[src/rtl/fp_acc_normalize.sv]
// fp_acc_normalize: converts the accumulator's {exponent, two's-complement fixed-point}
// result into IEEE FP16. It normalises one left shift per cycle, then rounds,
// range-checks (saturate to infinity / flush to zero) and packs sign/exp/mantissa.
//
// Ports:
//   clk        rising-edge clock
//   rst        asynchronous reset, active-low
//   start      launch a conversion (sampled only while ready=1)
//   exp_in     accumulator exponent
//   acc_in     accumulator value, value = acc_in * 2^(exp_in-EXP_BIAS-MAN_W)
//   ready      idle, can accept start
//   out_valid  one-cycle pulse with each result
//   fp_out     FP16 result, held until the next result
//   overflow   result saturated to infinity
//   underflow  result flushed to zero
//
// Configuration macro: RNE_ROUND_EN selects round-to-nearest-even; when it is
// undefined the mantissa is truncated.
module fp_acc_normalize #(
  parameter int unsigned ACC_W    = 32,
  parameter int unsigned EXP_W    = 5,
  parameter int unsigned MAN_W    = 10,
  parameter int unsigned EXP_BIAS = 15
) (
  input  logic                   clk,
  input  logic                   rst,
  input  logic                   start,
  input  logic [EXP_W-1:0]       exp_in,
  input  logic [ACC_W-1:0]       acc_in,
  output logic                   ready,
  output logic                   out_valid,
  output logic [EXP_W+MAN_W:0]   fp_out,
  output logic                   overflow,
  output logic                   underflow
);

  localparam int unsigned E_W   = EXP_W + 3;
  localparam int unsigned FP_W  = 1 + EXP_W + MAN_W;
  localparam int unsigned E_OFF = ACC_W - 1 - MAN_W;
  // Biased exponent of infinity (all ones).
  localparam logic signed [E_W-1:0] E_MAX  = E_W'(2 * EXP_BIAS + 1);
  localparam logic signed [E_W-1:0] E_ZERO = '0;

  typedef enum logic [1:0] {
    S_IDLE,
    S_NORM,
    S_PACK
  } state_e;

  state_e                   state_q, state_d;
  logic [ACC_W-1:0]         mag_q, mag_d;
  logic signed [E_W-1:0]    e_q, e_d;
  logic                     sign_q, sign_d;
  logic                     zero_q, zero_d;
  logic                     ready_q, ready_d;
  logic                     out_valid_q, out_valid_d;
  logic [FP_W-1:0]          fp_q, fp_d;
  logic                     ovf_q, ovf_d;
  logic                     unf_q, unf_d;

  logic [ACC_W-1:0]         mag_abs;
  logic [MAN_W-1:0]         man_r;
  logic signed [E_W-1:0]    e_r;
  logic                     is_inf;
  logic                     is_tiny;

  // Magnitude; the most-negative input maps onto itself, which is the correct unsigned value.
  assign mag_abs = acc_in[ACC_W-1] ? (~acc_in + ACC_W'(1)) : acc_in;

  // Rounded mantissa/exponent of the normalised magnitude (implicit leading one at the MSB).
`ifdef RNE_ROUND_EN
  localparam int unsigned G_IDX = ACC_W - 2 - MAN_W;
  logic             guard_bit;
  logic             sticky_bit;
  logic             round_up;
  logic [MAN_W:0]   man_sum;

  assign guard_bit  = mag_q[G_IDX];
  assign sticky_bit = |mag_q[G_IDX-1:0];
  assign round_up   = guard_bit & (sticky_bit | mag_q[G_IDX+1]);
  assign man_sum    = {1'b0, mag_q[ACC_W-2 -: MAN_W]} + (MAN_W+1)'(round_up);
  assign man_r      = man_sum[MAN_W-1:0];
  assign e_r        = e_q + E_W'(man_sum[MAN_W]);
`else
  assign man_r      = mag_q[ACC_W-2 -: MAN_W];
  assign e_r        = e_q;
`endif

  assign is_inf  = (e_r >= E_MAX);
  assign is_tiny = (e_r <= E_ZERO);

  // State and datapath registers.
  always_ff @(posedge clk or negedge rst) begin
    if (!rst) begin
      state_q     <= S_IDLE;
      mag_q       <= '0;
      e_q         <= '0;
      sign_q      <= 1'b0;
      zero_q      <= 1'b0;
      ready_q     <= 1'b1;
      out_valid_q <= 1'b0;
      fp_q        <= '0;
      ovf_q       <= 1'b0;
      unf_q       <= 1'b0;
    end else begin
      state_q     <= state_d;
      mag_q       <= mag_d;
      e_q         <= e_d;
      sign_q      <= sign_d;
      zero_q      <= zero_d;
      ready_q     <= ready_d;
      out_valid_q <= out_valid_d;
      fp_q        <= fp_d;
      ovf_q       <= ovf_d;
      unf_q       <= unf_d;
    end
  end

  // Next-state and output logic. The exit to PACK looks at the value being
  // loaded into mag, so an already-normalised magnitude skips NORM entirely and
  // each result takes exactly leading-zeros + 2 edges.
  always_comb begin
    state_d     = state_q;
    mag_d       = mag_q;
    e_d         = e_q;
    sign_d      = sign_q;
    zero_d      = zero_q;
    ready_d     = ready_q;
    out_valid_d = 1'b0;
    fp_d        = fp_q;
    ovf_d       = ovf_q;
    unf_d       = unf_q;

    case (state_q)
      S_IDLE: begin
        if (start && ready_q) begin
          sign_d  = acc_in[ACC_W-1];
          mag_d   = mag_abs;
          e_d     = E_W'(exp_in) + E_W'(E_OFF);
          zero_d  = (acc_in == '0);
          ready_d = 1'b0;
          state_d = ((acc_in == '0) || mag_abs[ACC_W-1]) ? S_PACK : S_NORM;
        end
      end
      S_NORM: begin
        mag_d = mag_q << 1;
        e_d   = e_q - E_W'(1);
        if (mag_q[ACC_W-2]) begin
          state_d = S_PACK;
        end
      end
      S_PACK: begin
        out_valid_d = 1'b1;
        ready_d     = 1'b1;
        state_d     = S_IDLE;
        ovf_d       = 1'b0;
        unf_d       = 1'b0;
        if (zero_q) begin
          fp_d = '0;
        end else if (is_inf) begin
          fp_d  = {sign_q, {EXP_W{1'b1}}, {MAN_W{1'b0}}};
          ovf_d = 1'b1;
        end else if (is_tiny) begin
          fp_d  = {sign_q, {(FP_W-1){1'b0}}};
          unf_d = 1'b1;
        end else begin
          fp_d = {sign_q, e_r[EXP_W-1:0], man_r};
        end
      end
      default: begin
        state_d = S_IDLE;
        ready_d = 1'b1;
      end
    endcase
  end

  assign ready     = ready_q;
  assign out_valid = out_valid_q;
  assign fp_out    = fp_q;
  assign overflow  = ovf_q;
  assign underflow = unf_q;

endmodule
[config.mk]
export PLATFORM = asap7
export DESIGN_NAME = fp_acc_normalize
export DESIGN_NICKNAME = d
export VERILOG_FILES = /design/src/rtl/fp_acc_normalize.sv
export SDC_FILE = /design/constraint.sdc
export NUM_CORES = 1
export LEC_CHECK = 0
export BUFFER_PORTS_ARGS = -buffer_cell BUFx2_ASAP7_75t_R
export CAP_MARGIN = 20
export CORE_UTILIZATION = 35
export CORNER = BC
export CTS_CLUSTER_DIAMETER = 25
export DETAILED_ROUTE_END_ITERATION = 10
export HOLD_SLACK_MARGIN = 10.0
export PLACE_DENSITY = 0.53
export SLEW_MARGIN = 5
export SYNTH_ARGS = -nofsm -noshare
export SYNTH_HDL_FRONTEND = slang
export SYNTH_SLANG_ARGS = --single-unit
[constraint.sdc]
# times in ps, capacitances in fF
create_clock -name clk -period 220 [get_ports clk]
set_input_delay 33 -clock clk [delete_from_list [all_inputs] [get_ports clk]]
set_output_delay 33 -clock clk [all_outputs]
set_load 5 [all_outputs]
# Word-level counts from Yosys, hierarchy flattened
# Index checks and enable logic that the tools add are counted.
# word_totals
ff_bits	63
out_inout_bits	20
elab_cells	50
# op_classes
addsub	3
n_lt_le_gt_ge	2
n_eq_ne	4
n_mux	20
n_bitwise	2
reduce_logical	9
# ops
op	count
one-hot mux 31 bit (2 select lines)	1
adder 32 x 1 -> 32 bit (second input constant)	1
logical NOT 32 bit	1
two-way mux 32 bit	1
NOT 32 bit	1
two-way mux 31 bit	1
two-way mux 15 bit	2
two-way mux 16 bit	1
one-hot mux 8 bit (2 select lines)	1
>= comparator 8 x 6 -> 1 bit (second input constant)	1
less-or-equal comparator 8 x 1 -> 1 bit (second input constant)	1
two-way mux 8 bit	1
AND reduction 2 bit	4
subtractor 8 x 2 -> 8 bit (second input constant)	1
two-way mux 1 bit	7
adder 5 x 5 -> 6 bit (second input constant)	1
two-way mux 2 bit	3
inequality test 2 bit (second input constant)	2
one-hot mux 2 bit (2 select lines)	1
equality test 2 x 1 -> 1 bit (second input constant)	1
equality test 2 bit (second input constant)	1
logical NOT 2 bit	1
one-hot mux 1 bit (2 select lines)	1
nonzero test 2 bit	1
3 further kinds	3

# Logic depth before layout (Yosys ltp)
# logic_depth
depth_word	7
ltp_mapped	7
mapped_depth_nobuf	5

# Worst setup path before layout
# No wires, ideal clock.
# synth_timing
path_type	flip-flop to flip-flop
start	register state_q[0]
end	register fp_q[3], in the netlist fp_out[3]
setup_ps	15.7
t_arrival_ps	182.0
t_required_ps	204.3
setup_slack_ps	22.4
stages_incl_launch_ff	7
path_buffers	2
cell_sequence	DFFASRHQNx1 INVx1 OR4x1 BUFx2 OR4x1 BUFx2 OAI22x1
# synth_via
elab_chain_len	1
# synth_rtl
item	line	source
start: declaration	50	state_e state_q, state_d;
start signal: assignment	106	state_q <= state_d;
equality test 2 bit	134	case (state_q)
end signal: assignment	113	fp_q <= fp_d;
end: declaration	57	logic [FP_W-1:0] fp_q, fp_d;
# No other way between the ends.
# A chain may end at the register's enable or synchronous reset.

# Worst setup path after layout
# layout_timing
start	register e_q[0]
end	register fp_q[3], in the netlist fp_out[3]
# layout_via
elab_chain_len	4
# layout_rtl
item	line	source
start: declaration	52	logic signed [E_W-1:0] e_q, e_d;
start signal: assignment	97	e_q <= '0;
start signal: assignment	108	e_q <= e_d;
less-or-equal comparator 8 x 1 -> 1 bit	90	assign is_tiny = (e_r <= E_ZERO);
two-way mux 15 bit	163	end else if (is_tiny) begin
two-way mux 15 bit (*)	160	end else if (is_inf) begin
two-way mux 16 bit (*)	158	if (zero_q) begin
# Mark *: on every way between the ends. The rest lies on a longest branch, timed or not.

==> impl_metrics.ini <==
[status]
status = finished, final reports clean

[clock_tree]
cts_root_buf = BUFx4
cts_setup_buffers = 0
clockBufferDepth = 2
htree_levels = 3
cts_sinks = 63
cts_buffers = 9
cts_tree = built
clock_latency_ps = 48
cts_resized = 0
clk_pin_slew_ps = 16

[detailed_routing]
firstDrtPassIters = 4
dr.first_iter.drc_count = 96
num_vias = 4412
drc = 0
viasPerCell = 6.90
drt_wl_total_um = 1310
wl_per_cell_um = 2.06
ant_nets = 0

[finish]
synthToLayoutAreaGrowth_pct = 20.9
num_antenna_cells = 0
fin_cells = 639
layout_common_cells = BUFx2 (71), DFFASRHQNx1 (63), TIEHIx1 (63), INVx1 (42), OA21x2 (28)
final_nets = 580
final_common_cell = BUFx2
drive_gt1_frac = 0.347

[floorplan]
die_w_um = 15.0
coreArea_um2 = 164
ios = 60
rows = 47
design.die.area_um2 = 226
die_y_um = 15.0
start_util = 0.361

[synth]
async_flop_share = 1.00
yosys_warnings = 1
synthCells = 403
ys_seq_area_frac = 0.402
synth_cell_types = 39
avgSynthCellArea_um2 = 0.147
ys_ff_latch = 63
synth_flop_cell = DFFASRHQNx1
synth.cell_area_um2 = 59.4

[setup_path]
crit_arrival_ps = 222
reg2reg_from = e_q[0]
startpoint_type = flop
crit_type = reg -> reg
crit_start = e_q[0]
worstPathRequired_ps = 252
crit_slowest_cell = DFFASRHQNx1
end_kind = flop
regToRegEndpoint = fp_out[3]
path_cells = AND4x1 -> AND2x2 -> OR4x1 -> BUFx3 -> OAI22x1
reg2reg_depth = 5
reg2reg_setup_slack_ps = 30
slowest_delay_ps = 63
crit_path_end = fp_out[3]
worstPathMaxFanout = 10

[pwr]
power.density_mw_per_mm2 = 31600
ir_worst_vdd_mv = 6.15
power.switching_uw = 926
clockPowerShare = 0.151
p_sw_frac = 0.408
power_uw = 2270
seqPwrFrac = 0.384
intPower_uw = 1340
p_leak_uw = 0.0341
pwr-share-comb = 0.465

[timing]
worst_pin_slew_ps = 75.6
setup_tns_ps = 0
finalHoldViolations = 0
finalMaxSlewViolations = 0
rsz0062_at_grt = false
slew_headroom = 0.764
fin_crit_sh = 0.865
fmax_ghz = 5.26
setup_viol = 0
clock_skew_ps = 3.57
fin_crit_ps = 190

[global_routing]
busiest_layer = M2
grt_overflow = 0
use_m3 = 0.144
grt_max_degree = 31
first_global_vias = 4105
track_usage = 0.0732
m4_usage = 0.0249
grt_pass1_wl_um = 2120
grt_util_m2 = 0.168

[place]
numPortBuffers = 59
gp_congestion = 0.535
dp_hpwl_um = 977
placed_cells = 614

[min_path]
hold_class = in -> reg

[job]
maxCapViolCount = 0
-- flip-flops by register name, summed over array words and instances (netlist names) --
register	count
underflow	1
mag_q	31
zero_q	1
state_q	2
e_q	8
overflow	1
fp_out	16
ready	1
out_valid	1
sign_q	1
-- cell usage after synthesis (6+ instances only) --
| cell | n | share of area |
|---|---|---|
| INVx1 | 42 | 0.031 |
| AND3x1 | 22 | 0.032 |
| NAND2x1 | 12 | 0.018 |
| BUFx2 | 30 | 0.037 |
| XNOR2x2 | 17 | 0.046 |
| AOI21x1 | 7 | 0.014 |
| DFFASRHQNx1 | 63 | 0.40 |
| AND2x2 | 10 | 0.015 |
| AO32x1 | 6 | 0.012 |
| NOR2x1 | 8 | 0.012 |
| OAI22x1 | 19 | 0.047 |
| OA21x2 | 28 | 0.048 |
| OR3x1 | 17 | 0.025 |
| AO21x1 | 18 | 0.027 |
| AO221x1 | 13 | 0.032 |
| OAI21x1 | 17 | 0.033 |
| AOI221x1 | 8 | 0.028 |
| OR5x1 | 8 | 0.016 |
| OR4x1 | 12 | 0.021 |
-- timing repair --
item	4_1_cts	5_1_grt
hold endpoints to repair	20	0
hold buffers	9	0
endpoints found under the setup margin	0	0
-- cell families after synthesis --
kind of cell / after synthesis / share of synthesized area
xor gates and xnor gates: 26 / 0.0717
AOI/OAI and AO/OA: 136 / 0.289
other: 1 / 0.000737
and+or+nand+nor: 103 / 0.165
DFF: 63 / 0.402
buffers and inverters: 74 / 0.0712
-- critical path, delay by kind of cell (launching register included) --
family                 cells  cell delay (ps)
buffers and inverters      1               23
flip-flops                 1               63
AND/OR/NAND/NOR            3               70
AO/OA/AOI/OAI              1               14
-- through the flow --
step,hold slack [ps],area [um^2],setup slack (ps),utilization
2_1_floorplan,7.21,62.1,22.4,-
3_3_place_gp,37.2,69.4,8.97,0.422
3_5_place_dp,37.6,69.4,8.74,0.422
4_1_cts,10.2,71.8,31.0,0.436
5_1_grt,11.0,71.8,23.4,0.436
6_report,11.8,71.8,29.7,0.436
-- final cells by class --
cell class                      instances  area [um^2]
Fill cell                             909         92.7
Tie cell                               63         2.76
Timing Repair Buffer                   95         7.55
Inverter                               43         1.90
Tap cell                               94         2.74
Sequential cell                        63         23.9
Clock buffer                           14         1.60
Multi-Input combinational cell        265         31.2
Clock inverter                          2        0.146
-- metal layers --
layer  vias to the layer above  routed length (um)
M1                        1668                   -
M2                        2518                 534
M3                         190                 645
M4                          36                  94
M5                           0                  39
M6                           0                   0
M7                           -                   0
-- power groups by stage --
| stage | sequential (uW) | combinational (uW) | clock [uW] |
|---|---|---|---|
| 2_1_floorplan | 845 | 884 | 0 |
| 3_3_place_gp | 883 | 1050 | 0 |
| 3_5_place_dp | 885 | 1060 | 0 |
| 4_1_cts | 874 | 1060 | 348 |
| 5_1_grt | 887 | 1110 | 361 |
| 6_report | 873 | 1060 | 343 |
-- how the worst min path moves through the flow --
stage | from | to | cells past startpoint
2_1_floorplan | rst | ready | 0
3_3_place_gp | mag_q[12] | mag_q[12] | 1
3_5_place_dp | mag_q[13] | mag_q[13] | 1
4_1_cts | acc_in[15] | mag_q[15] | 3
5_1_grt | acc_in[30] | mag_q[30] | 3
6_report | acc_in[15] | mag_q[15] | 3
Note: power is estimated with default switching activity, not from simulation.
